**src/rtl/bli201_biu_pkg.sv**
```systemverilog
// Shared types for the biu data-port arbiter: requester ids, ownership
// states and the data biu returns for unmapped reads.
package bli201_biu_pkg;

  typedef enum logic {
    M0 = 1'b0,
    M1 = 1'b1
  } req_id_t;

  typedef enum logic [1:0] {
    IDLE     = 2'd0,
    CORE_OWN = 2'd1,
    DMA_OWN  = 2'd2
  } arb_state_t;

  localparam logic [31:0] BIU_UNMAPPED_DATA = 32'hCCCC_CCCC;

endpackage

```
**src/rtl/biu_dport_rsp.sv**
```systemverilog
// Data-phase tracker: remembers who owns the read in flight and steers the
// returning biu data to that requester, holding the last value per requester.
module biu_dport_rsp
  import bli201_biu_pkg::*;
(
  input  logic        clk,
  input  logic        rst,
  input  logic        rd_gnt,
  input  req_id_t     gnt_owner,
  input  logic [31:0] drdata,
  output logic        core_rvalid,
  output logic        dma_rvalid,
  output logic [31:0] core_rdata,
  output logic [31:0] dma_rdata
);

  logic        rsp_pending_reg;
  req_id_t     rsp_owner_reg;
  logic [31:0] core_rdata_reg;
  logic [31:0] dma_rdata_reg;
  logic        rsp_live;

  // A read caught by reset is dropped, including during the reset cycle itself.
  assign rsp_live    = rsp_pending_reg & rst;
  assign core_rvalid = rsp_live & (rsp_owner_reg == M0);
  assign dma_rvalid  = rsp_live & (rsp_owner_reg == M1);
  assign core_rdata  = core_rvalid ? drdata : core_rdata_reg;
  assign dma_rdata   = dma_rvalid ? drdata : dma_rdata_reg;

  always_ff @(posedge clk) begin
    if (!rst) begin
      rsp_pending_reg <= 1'b0;
      rsp_owner_reg   <= M0;
      core_rdata_reg  <= '0;
      dma_rdata_reg   <= '0;
    end else begin
      rsp_pending_reg <= rd_gnt;
      if (rd_gnt) rsp_owner_reg <= gnt_owner;
      if (core_rvalid) core_rdata_reg <= drdata;
      if (dma_rvalid) dma_rdata_reg <= drdata;
    end
  end

endmodule

```
**src/rtl/biu_dport_arb.sv**
```systemverilog
// Two-requester arbiter (core LSU = M0, DMA/debug loader = M1) for the biu
// data port. Optional perf counters are built when BIU_DPORT_ARB_PERF_EN is defined.
module biu_dport_arb
  import bli201_biu_pkg::*;
#(
  parameter int unsigned DMA_BURST = 4,
  parameter int unsigned CNT_W     = 4
) (
  input  logic        clk,
  input  logic        rst,
  input  logic        core_i_req,
  input  logic [31:0] core_i_addr,
  input  logic [3:0]  core_i_wmask,
  input  logic [31:0] core_i_wdata,
  output logic        core_o_gnt,
  output logic        core_o_rvalid,
  output logic [31:0] core_o_rdata,
  input  logic        dma_i_req,
  input  logic [31:0] dma_i_addr,
  input  logic [3:0]  dma_i_wmask,
  input  logic [31:0] dma_i_wdata,
  output logic        dma_o_gnt,
  output logic        dma_o_rvalid,
  output logic [31:0] dma_o_rdata,
  output logic [31:0] arb_o_daddr,
  output logic [3:0]  arb_o_dwmask,
  output logic [31:0] arb_o_dwdata,
  input  logic [31:0] arb_i_drdata,
  output logic        arb_o_halt
`ifdef BIU_DPORT_ARB_PERF_EN
  ,
  output logic [31:0] arb_o_stall_cnt,
  output logic [31:0] arb_o_dma_cnt
`endif
);

  localparam logic [CNT_W-1:0] BURST_MAX = CNT_W'(DMA_BURST);

  arb_state_t       state_reg, state_next;
  req_id_t          last_win_reg, last_win_next;
  logic [CNT_W-1:0] burst_cnt_reg, burst_cnt_next;
  req_id_t          win;
  logic             any_gnt;

  // Winner selection; nothing is granted while reset is asserted.
  always_comb begin
    win     = M0;
    any_gnt = 1'b0;
    if (rst && (core_i_req || dma_i_req)) begin
      any_gnt = 1'b1;
      if (!dma_i_req)                win = M0;
      else if (!core_i_req)          win = M1;
      else if (state_reg == DMA_OWN) win = (burst_cnt_reg < BURST_MAX) ? M1 : M0;
      else                           win = (last_win_reg == M1) ? M0 : M1;
    end
  end

  always_comb begin
    state_next     = IDLE;
    last_win_next  = last_win_reg;
    burst_cnt_next = '0;
    if (any_gnt) begin
      last_win_next = win;
      if (win == M0) begin
        state_next = CORE_OWN;
      end else begin
        state_next = DMA_OWN;
        // Only grants taken from a waiting core count toward the burst limit.
        if (core_i_req && (burst_cnt_reg != BURST_MAX))
          burst_cnt_next = burst_cnt_reg + 1'b1;
        else
          burst_cnt_next = burst_cnt_reg;
      end
    end
  end

  always_ff @(posedge clk) begin
    if (!rst) begin
      state_reg     <= IDLE;
      last_win_reg  <= M1;
      burst_cnt_reg <= '0;
    end else begin
      state_reg     <= state_next;
      last_win_reg  <= last_win_next;
      burst_cnt_reg <= burst_cnt_next;
    end
  end

  assign core_o_gnt = any_gnt & (win == M0);
  assign dma_o_gnt  = any_gnt & (win == M1);
  assign arb_o_halt = core_i_req & ~core_o_gnt;

  // Idle bus is forced to zero so biu never sees a stray write mask.
  always_comb begin
    arb_o_daddr  = '0;
    arb_o_dwmask = '0;
    arb_o_dwdata = '0;
    if (core_o_gnt) begin
      arb_o_daddr  = core_i_addr;
      arb_o_dwmask = core_i_wmask;
      arb_o_dwdata = core_i_wdata;
    end else if (dma_o_gnt) begin
      arb_o_daddr  = dma_i_addr;
      arb_o_dwmask = dma_i_wmask;
      arb_o_dwdata = dma_i_wdata;
    end
  end

  biu_dport_rsp u_rsp (
    .clk         (clk),
    .rst         (rst),
    .rd_gnt      (any_gnt & (arb_o_dwmask == 4'b0)),
    .gnt_owner   (win),
    .drdata      (arb_i_drdata),
    .core_rvalid (core_o_rvalid),
    .dma_rvalid  (dma_o_rvalid),
    .core_rdata  (core_o_rdata),
    .dma_rdata   (dma_o_rdata)
  );

`ifdef BIU_DPORT_ARB_PERF_EN
  logic [31:0] stall_cnt_reg;
  logic [31:0] dma_cnt_reg;

  always_ff @(posedge clk) begin
    if (!rst) begin
      stall_cnt_reg <= '0;
      dma_cnt_reg   <= '0;
    end else begin
      if (arb_o_halt) stall_cnt_reg <= stall_cnt_reg + 32'd1;
      if (dma_o_gnt)  dma_cnt_reg   <= dma_cnt_reg + 32'd1;
    end
  end

  assign arb_o_stall_cnt = stall_cnt_reg;
  assign arb_o_dma_cnt   = dma_cnt_reg;
`endif

endmodule
```
**config.mk**
```make
export PLATFORM = asap7
export DESIGN_NAME = biu_dport_arb
export DESIGN_NICKNAME = d
export VERILOG_FILES = /design/src/rtl/bli201_biu_pkg.sv /design/src/rtl/biu_dport_rsp.sv /design/src/rtl/biu_dport_arb.sv
export SDC_FILE = /design/constraint.sdc
export NUM_CORES = 1
export LEC_CHECK = 0
export BUFFER_PORTS_ARGS = -buffer_cell BUFx4_ASAP7_75t_R
export CORE_MARGIN = 1.5
export CORE_UTILIZATION = 45
export CORNER = TC
export CTS_CLUSTER_DIAMETER = 5
export CTS_CLUSTER_SIZE = 12
export DETAILED_ROUTE_END_ITERATION = 8
export HOLD_SLACK_MARGIN = 12.0
export PLACE_DENSITY = 0.79
export SETUP_SLACK_MARGIN = 2.0
export SLEW_MARGIN = 20
export SYNTH_ARGS = -nofsm -noshare
export SYNTH_HDL_FRONTEND = slang
export SYNTH_SLANG_ARGS = --single-unit
export TNS_END_PERCENT = 100
```
**constraint.sdc**
```tcl
# times in ps, capacitances in fF
create_clock -name clk -period 340 [get_ports clk]
set_clock_uncertainty 5 [all_clocks]
set_input_delay 34 -clock clk [delete_from_list [all_inputs] [get_ports clk]]
set_output_delay 34 -clock clk [all_outputs]
set_load 5 [all_outputs]
```
==> metrics, run 1 <==
status complete, but fails checks; failing checks negative setup slack; placed cell area 90.9 µm²; Critical Path Start burst_cnt_reg[2]; CP Data Arrival Time 343 ps; ANT cells 0; DR DRC count 0; HPWL Detailed 1.70 mm; CP Max Fanout 6; Syn Nets 663; final worst setup slack -42.0 ps; Die Height 14.6 µm; Final Max Tran Viols 0; first-pass GRT wire length 3.33 mm; final hold viol count 0; via count 6,263; DRT iter0 DRCs 194; R2R depth 9; Synth area leaders DFFHQNx1 35%, AO21x2 18%, AND3x1 10%; Sink Count 73; routability cong. 0.694; Mean Syn Cell Area 0.123 µm²; cts bufs inserted 9; vias per cell 6.79; gr busiest metal M3; final period utilization 112%; Synth area leader DFFHQNx1; RR Startpoint burst_cnt_reg[2]; IO Count 309; CTS root buffer BUFx4; antenna viol nets, final 0; die area 213 µm²; FF+latch count, synth 73; max_cap viols 0; Routed wire per std cell 2.57 µm; Reg2Reg Setup Slack 14 ps; Synth top area share 35.2%; Lkg Pwr 132 nW; GRT Residual Overflow 0; fillers 635; reg-to-reg endpoint u_rsp.rsp_pending_reg; H-tree levels 3; die width 14.6 µm; Seq/Total Area, Yosys 35.2%; maximum VDD drop 3.05 mV; Final Setup Violations 71; Final Instance Area 104 µm²; M2 Usage GRT 20.8%; vias in the first global route 6,017; Hold Path Class input port to flop; Mapped Cells 491; clock latency at the later pin of the worst-skew pair 63 ps; pre-CTS setup slack 13.8 ps; core area 131 µm²; power per cell area 7000 nW/µm²; Fmax 2.62 GHz; CTS tree done; Critical Path RT 301 ps; Worst setup EP type output port; Port Buf Inserts 308; initial core utilization 46.2%; post-route minimum period 382 ps; fin util 79.0%; clk buf depth 2; Fin Hold WS 14.8 ps; Syn Std Cell Area 60.5 µm²; GRT Total Usage 12.6%; Max-slew headroom 61.9%; overall power 0.000725 W; row count 42; largest net degree at the start of global routing 70; critical path type flop to output port; nets@finish 1,005; routed wire length 2.37 mm; GR Layer Usage M4 12.7%; Reg clk slew, reported paths 24 ps; area grow syn2layout 71.2%; post-synth cell types 25; GR Util M3 21.8%; share of cells above drive strength 1 69.0%; Worst Setup EP arb_o_daddr[31]; RSZ-0062 raised after global routing true; Worst setup SP type flop; Worst Max-Slew Pin Slew 122 ps; count of TritonRoute iterations in the first routing pass 4; Synth warnings 1
[worst min path at each step]
stage	from	to	slack (ps)	cells past startpoint
2_1_floorplan	core_i_wmask[3]	u_rsp.rsp_pending_reg	42	2
3_3_place_gp	u_rsp.rsp_owner_reg	u_rsp.rsp_owner_reg	64	2
3_5_place_dp	burst_cnt_reg[3]	burst_cnt_reg[3]	66	2
4_1_cts	arb_i_drdata[26]	u_rsp.dma_rdata_reg[26]	12	3
5_1_grt	arb_i_drdata[8]	u_rsp.dma_rdata_reg[8]	12	3
6_report	arb_i_drdata[16]	u_rsp.dma_rdata_reg[16]	15	3
[worst max-delay path: stages, from the launching register on]
cell and delay, ps:
DFFHQNx1 65, INVx2 12, OA211x2 36, AO221x2 47, BUFx6f 29, BUFx12f 21
AND3x1 16, AO21x1 27, BUFx6f 22
[stage by stage]
stage          setup TNS [ps]  std cells
6_report                -2162        922
5_1_grt                 -2691        922
4_1_cts                 -2113        893
3_5_place_dp                0        848
3_3_place_gp                0        848
2_1_floorplan               0        491
[where the power goes]
group | switching [W] | internal (W)
Combinational | 0.000100 | 0.000141
Sequential | 0.000000919 | 0.000255
Clock | 0.0000948 | 0.000133
[synthesized netlist by cell type (all sizes together)]
| library cell | number |
|---|---|
| AO221 | 1 |
| AO21 | 132 |
| XNOR2 | 1 |
| AO22 | 1 |
| OR3 | 3 |
| OR4 | 1 |
| DFFHQN | 73 |
| INV | 11 |
| OAI21 | 5 |
| OR5 | 1 |
| OA21 | 3 |
| NAND2 | 5 |
| OA211 | 2 |
| AND3 | 72 |
| BUF | 46 |
| AND2 | 68 |
| NOR2 | 65 |
| AOI21 | 1 |
[cells by family after synthesis]
| family | Yosys count | share of synthesized area, % |
|---|---|---|
| DFF | 73 | 35.2 |
| and+or+nand+nor | 215 | 31.2 |
| AOI/OAI and AO/OA | 145 | 24.2 |
| buffers and inverters | 57 | 9.21 |
| xor gates and xnor gates | 1 | 0.265 |
[area by class of cell]
| cell class | count | area (µm²) | area share (%) |
|---|---|---|---|
| multi-input combinational | 362 | 34.0 | 32.8 |
| clock buffer | 14 | 2.23 | 2.15 |
| clock inverter | 2 | 0.233 | 0.225 |
| sequential | 73 | 21.3 | 20.6 |
| tap | 84 | 2.45 | 2.37 |
| timing repair buffer | 376 | 42.8 | 41.4 |
| inverter | 11 | 0.539 | 0.521 |
[layer usage]
| metal | vias up | wire length [µm] | share of wire (%) |
|---|---|---|---|
| M1 | 2337 | - | - |
| M2 | 3150 | 673 | 28 |
| M3 | 595 | 960 | 41 |
| M4 | 179 | 485 | 21 |
| M5 | 2 | 245 | 10 |
| M6 | 0 | 0 | 0 |
| M7 | - | 0 | 0 |
[layout by cell type (no fill, tap or decap), drive strengths merged]
master and count:
AND2 68, AND3 72, AO21 132, AO22 1, AO221 2, AOI21 1
BUF 390, DFFHQN 73, INV 13, NAND2 5, NOR2 65, OA21 3
OA211 2, OAI21 5, OR3 3, OR4 1, OR5 1, XNOR2 1
[what timing repair did]
action / in CTS / in global routing
endpoints found under the hold margin: 9 / 23
gates cloned: 11 / 8
gates resized for setup: 168 / 37
setup buffers: 7 / 11
endpoints found under the setup margin: 91 / 125
hold buffers: 11 / 15
pin swaps: 24 / 43
No activity file was read; power rests on OpenSTA's default activity.
==> run 2: changes to the inputs <==
--- a/config.mk
+++ b/config.mk
@@ -14,6 +14,7 @@
 export DETAILED_ROUTE_END_ITERATION = 8
 export HOLD_SLACK_MARGIN = 12.0
 export PLACE_DENSITY = 0.79
+export REMOVE_ABC_BUFFERS = 1
 export SETUP_SLACK_MARGIN = 2.0
 export SLEW_MARGIN = 20
 export SYNTH_ARGS = -nofsm -noshare
==> run 2 against run 1 <==
  * The flow still finishes with violations (negative setup slack)
  * Combinational power grew 2%
  * Non-clock buffer count shrank 3
  * Via count shrank 2.4%
  * Register-to-register slack gained 31 ps
  * Hold slack gained 0.14 ps
  * Cell area grew 0.73%
  * Clock power grew 11%
  * Sequential cell count is the same
  * Sequential share of layout area shrank 0.15 points
  * Routed wire length grew 0.30%
  * Sequential power is essentially flat
  * Largest cell class unchanged
==> metrics, run 2 (synthesized netlist as in run 1, its figures left out) <==
status complete, but fails checks; failing checks negative setup slack; area grow syn2layout 72.5%; Worst Setup EP arb_o_daddr[30]; Layout Cells excl Fill 918; R2R depth 9; Critical Path Start burst_cnt_reg[3]; CP Max Fanout 7; HPWL Detailed 1.75 mm; largest net degree at the start of global routing 57; Max-slew headroom 63.4%; Crit. path cell count 8; CP peak stage delay 58 ps; CP most frequent cell BUFx6f; power per cell area 7240 nW/µm²; Port Buf Inserts 308; clock latency at the later pin of the worst-skew pair 62 ps; Hold Path Class input port to flop; RR Startpoint burst_cnt_reg[2]; Worst setup EP type output port; vias in the first global route 5,942; M2 Wirelength 704 µm; Final Max Tran Viols 0; reg-to-reg endpoint u_rsp.rsp_pending_reg; die area 213 µm²; Worst Max-Slew Pin Slew 117 ps; via count 6,114; Die Height 14.6 µm; Fmax 2.65 GHz; M4 WL 457 µm; ANT cells 0; Lkg Pwr 134 nW; critical-path cell list INVx1, OA211x2, AO221x2, BUFx6f, BUFx12f, AND3x1, AO21x2, BUFx6f; RSZ-0062 raised after global routing true; row count 42; Worst setup SP type flop; maximum VDD drop 2.91 mV; IO Count 309; Final Instance Area 104 µm²; count of TritonRoute iterations in the first routing pass 4; routability cong. 0.656; critical path type flop to output port; final worst setup slack -36.9 ps; antenna viol nets, final 0; vias per cell 6.66; commonest non-fill, non-tap cell in the layout BUFx4; Final Setup Violations 71; nets@finish 1,002; final hold viol count 0; GRT Residual Overflow 0; post-route minimum period 377 ps; Reg2Reg Setup Slack 45 ps; DRT iter0 DRCs 114; Largest delay share family, worst path compound AO/OA/AOI/OAI gates; Sink Count 73; CTS tree done; cts bufs inserted 9; H-tree levels 3; Inst Count DP 853; DR DRC count 0; initial core utilization 46.2%; final period utilization 111%; placed cell area 91.2 µm²; routed wire length 2.37 mm; die width 14.6 µm; GRT Total Usage 12.7%; share of cells above drive strength 1 68.9%; Critical Path RT 301 ps; Reg clk slew, reported paths 23 ps; CP Data Arrival Time 338 ps; Routed wire per std cell 2.58 µm; clk buf depth 2; max_cap viols 0; most frequent cells in the layout 247 x BUFx4, 105 x AO21x2, 78 x BUFx6f, 73 x DFFHQNx1, 70 x AND3x1; CP max stage cell DFFHQNx1; Buf/Inv on CP 4; first-pass GRT wire length 3.33 mm; M3 WL post-DR 974 µm; CTS root buffer BUFx4; core area 131 µm²
run 2: report_power, final:
| group | leakage (nW) | switching (W) | internal (W) |
|---|---|---|---|
| clock | 3.97 | 0.0000889 | 0.000165 |
| combinational | 114 | 0.000102 | 0.000144 |
| sequential | 16.0 | 0.000000912 | 0.000255 |
| total | 134 | 0.000192 | 0.000563 |
run 2: layer usage:
layer	part of all wire, %	up-vias	track usage, %
M6	0	0	0
M7	0	-	0
M3	41	559	21.9
M1	-	2326	-
M4	19	164	13.0
M2	30	3063	20.6
M5	9.9	2	8.05
run 2: final cells by class:
cell class / instances / area [µm²]
sequential: 73 / 21.3
tap: 84 / 2.45
clock buffer: 15 / 2.76
timing repair inverter: 1 / 0.117
multi-input combinational: 361 / 33.9
fill: 585 / 26.7
inverter: 11 / 0.598
timing repair buffer: 373 / 43.2
run 2: worst min-delay path by stage:
stage | from | endpoint | slack, ps | cells after the start
3_3_place_gp | burst_cnt_reg[3] | burst_cnt_reg[3] | 65 | 2
6_report | arb_i_drdata[4] | u_rsp.dma_rdata_reg[4] | 15 | 3
4_1_cts | arb_i_drdata[0] | u_rsp.core_rdata_reg[0] | 13 | 3
3_5_place_dp | burst_cnt_reg[3] | burst_cnt_reg[3] | 66 | 2
2_1_floorplan | rst | last_win_reg | 25 | 1
5_1_grt | arb_i_drdata[5] | u_rsp.dma_rdata_reg[5] | 12 | 3
run 2: worst reg2reg max path: stages, from the launching register on:
cell      delay (ps)
DFFHQNx1          61
INVx2             13
OA211x2           28
AO221x2           42
BUFx6f            29
INVx8             13
BUFx12f           22
OR4x1             43
OAI21x1           11
BUFx2             19
run 2: through the flow:
stage	hold WS, ps	power, W	utilization, %	setup WS, ps	setup TNS, ps
global placement	64.8	0.000466	69.6	15.9	0
CTS	12.7	0.000747	77.4	-32.9	-1937
floorplan	25.1	0.000358	-	-198	-27584
global route	12.0	0.000770	79.6	-47.3	-2890
detailed placement	65.9	0.000467	69.6	13.4	0
finish	14.9	0.000755	79.6	-36.9	-2223
run 2: timing repair:
item / CTS / global route
hold buffers: 4 / 17
resized for setup: 178 / 24
setup endpoints to repair: 92 / 119
cloned: 10 / 4
endpoints found under the hold margin: 3 / 19
pin swaps: 45 / 17
setup buffers: 12 / 4
==> run 3: changes to the inputs <==
--- a/config.mk
+++ b/config.mk
@@ -5,15 +5,16 @@
 export SDC_FILE = /design/constraint.sdc
 export NUM_CORES = 1
 export LEC_CHECK = 0
-export BUFFER_PORTS_ARGS = -buffer_cell BUFx4_ASAP7_75t_R
 export CORE_MARGIN = 1.5
-export CORE_UTILIZATION = 45
+export CORE_UTILIZATION = 47
 export CORNER = TC
+export CTS_BUF_LIST = BUFx4_ASAP7_75t_R BUFx8_ASAP7_75t_R
 export CTS_CLUSTER_DIAMETER = 5
 export CTS_CLUSTER_SIZE = 12
 export DETAILED_ROUTE_END_ITERATION = 8
+export DONT_BUFFER_PORTS = 1
 export HOLD_SLACK_MARGIN = 12.0
-export PLACE_DENSITY = 0.79
+export PLACE_DENSITY = 0.6
 export REMOVE_ABC_BUFFERS = 1
 export SETUP_SLACK_MARGIN = 2.0
 export SLEW_MARGIN = 20
==> constraint.sdc (replaced) <==
# times in ps, capacitances in fF
create_clock -name clk -period 430 [get_ports clk]
set_clock_uncertainty 5 [all_clocks]
set_input_delay 43 -clock clk [delete_from_list [all_inputs] [get_ports clk]]
set_output_delay 43 -clock clk [all_outputs]
set_load 5 [all_outputs]
==> run 3 against run 2 <==
  * The flow still finishes with violations (negative setup slack)
  * Sequential power is 21% lower
  * Die area is 3.4% lower
  * Cell count is 39% lower
  * Combinational power is 66% lower
==> metrics, run 3 (synthesized netlist as in run 1, its figures left out) <==
status complete, but fails checks; failing checks negative setup slack; Hold Crit Start arb_i_drdata[11]; pre-CTS setup slack 73.3 ps; post-route minimum period 433 ps; Lkg Pwr 62.8 nW; CTS root buffer BUFx4; most frequent cells in the layout 106 x AO21x2, 73 x DFFHQNx1, 72 x AND3x1, 68 x AND2x2, 65 x NOR2x1; Hold Path Class input port to flop; vias in the first global route 4,071; CTS tree done; nets@finish 646; GRT Residual Overflow 0; DRT iter0 DRCs 124; initial core utilization 48.4%; routed wire length 1.76 mm; Inst Count DP 533; area grow syn2layout 0.747%; CP Max Fanout 74; antenna viol nets, final 0; Worst setup EP type output port; Critical Path RT 382 ps; M4 WL 350 µm; critical path type flop to output port; maximum VDD drop 3.65 mV; die area 206 µm²; M3 WL post-DR 682 µm; Fin Hold WS 16.9 ps; area of the multi-input gates 33.8 µm²; core area 125 µm²; row count 41; first-pass GRT wire length 2.46 mm; largest net degree at the start of global routing 75; HPWL Detailed 1.35 mm; die width 14.3 µm; IO Count 309; share of cells above drive strength 1 45.0%; Port Buf Inserts 0; RR Startpoint burst_cnt_reg[2]; H-tree levels 3; Routed wire per std cell 3.15 µm; power per cell area 6600 nW/µm²; Worst Max-Slew Pin Slew 232 ps; Worst setup SP type flop; clk buf depth 2; fillers 654; Sink Count 73; clock latency at the later pin of the worst-skew pair 61 ps; via count 4,430; Layout Cells excl Fill 558; Fmax 2.31 GHz; overall power 0.000402 W; register area 21.3 µm²; Reg2Reg Setup Slack 61 ps; M2 Wirelength 504 µm; commonest non-fill, non-tap cell in the layout AO21x2; fin util 48.8%; Die Height 14.3 µm; final period utilization 101%; cts bufs inserted 9; final worst setup slack -3.05 ps; GRT Total Usage 9.66%; DR DRC count 0; Reg clk slew, reported paths 22 ps; count of TritonRoute iterations in the first routing pass 4; routability cong. 0.679; Final Setup Violations 18; Final Max Tran Viols 0; ANT cells 0; Max-slew headroom 27.5%; max_cap viols 0; CP Data Arrival Time 385 ps; Critical Path Start burst_cnt_reg[2]; RSZ-0062 raised after global routing true; Top Layer Used M7; final hold viol count 0; vias per cell 7.94
## run 3: repair_timing
item	CTS	global route
endpoints found under the hold margin	69	1
setup buffers	0	0
resized for setup	0	1
hold buffers	10	1
endpoints found under the setup margin	0	62
## run 3: cell type report
cell class / count / area share, %
multi-input combinational: 362 / 55.5
clock inverter: 1 / 0.0957
clock buffer: 12 / 2.13
inverter: 11 / 0.885
timing repair buffer: 17 / 2.56
tap: 82 / 3.92
sequential: 73 / 34.9
## run 3: final timing paths
check / endpoint / depth (start not counted)
setup / recovery: arb_o_dwdata[17] / 6
hold / removal: u_rsp.core_rdata_reg[11] / 2
setup reg to reg: u_rsp.rsp_pending_reg / 9
hold reg to reg: u_rsp.rsp_owner_reg / 2
## run 3: power by group
group | leakage (nW) | switching, W | internal (W)
clock | 1.60 | 0.0000624 | 0.0000541
combinational | 45.2 | 0.0000552 | 0.0000281
sequential | 16.0 | 0.000000690 | 0.000202
## run 3: per-layer routing
layer	vias to the layer above	GRT usage [%]
M7	-	0.276
M6	2	0
M5	2	6.68
M4	174	9.54
M3	473	16.6
M2	2163	15.6
M1	1616	-
## run 3: per-stage QoR
stage | setup TNS [ps] | instance area (µm²)
floorplan | -10317 | 55.4
global placement | 0 | 58.6
detailed placement | 0 | 58.6
CTS | 0 | 60.7
global route | 0 | 60.9
finish | -36.1 | 60.9
## run 3: worst max-delay path, cell delays in order (launching register included)
cell and delay [ps]:
DFFHQNx1 66, INVx2 17, OA211x2 38, AO221x2 59, INVx4 13, BUFx6f 38, AO21x2 54
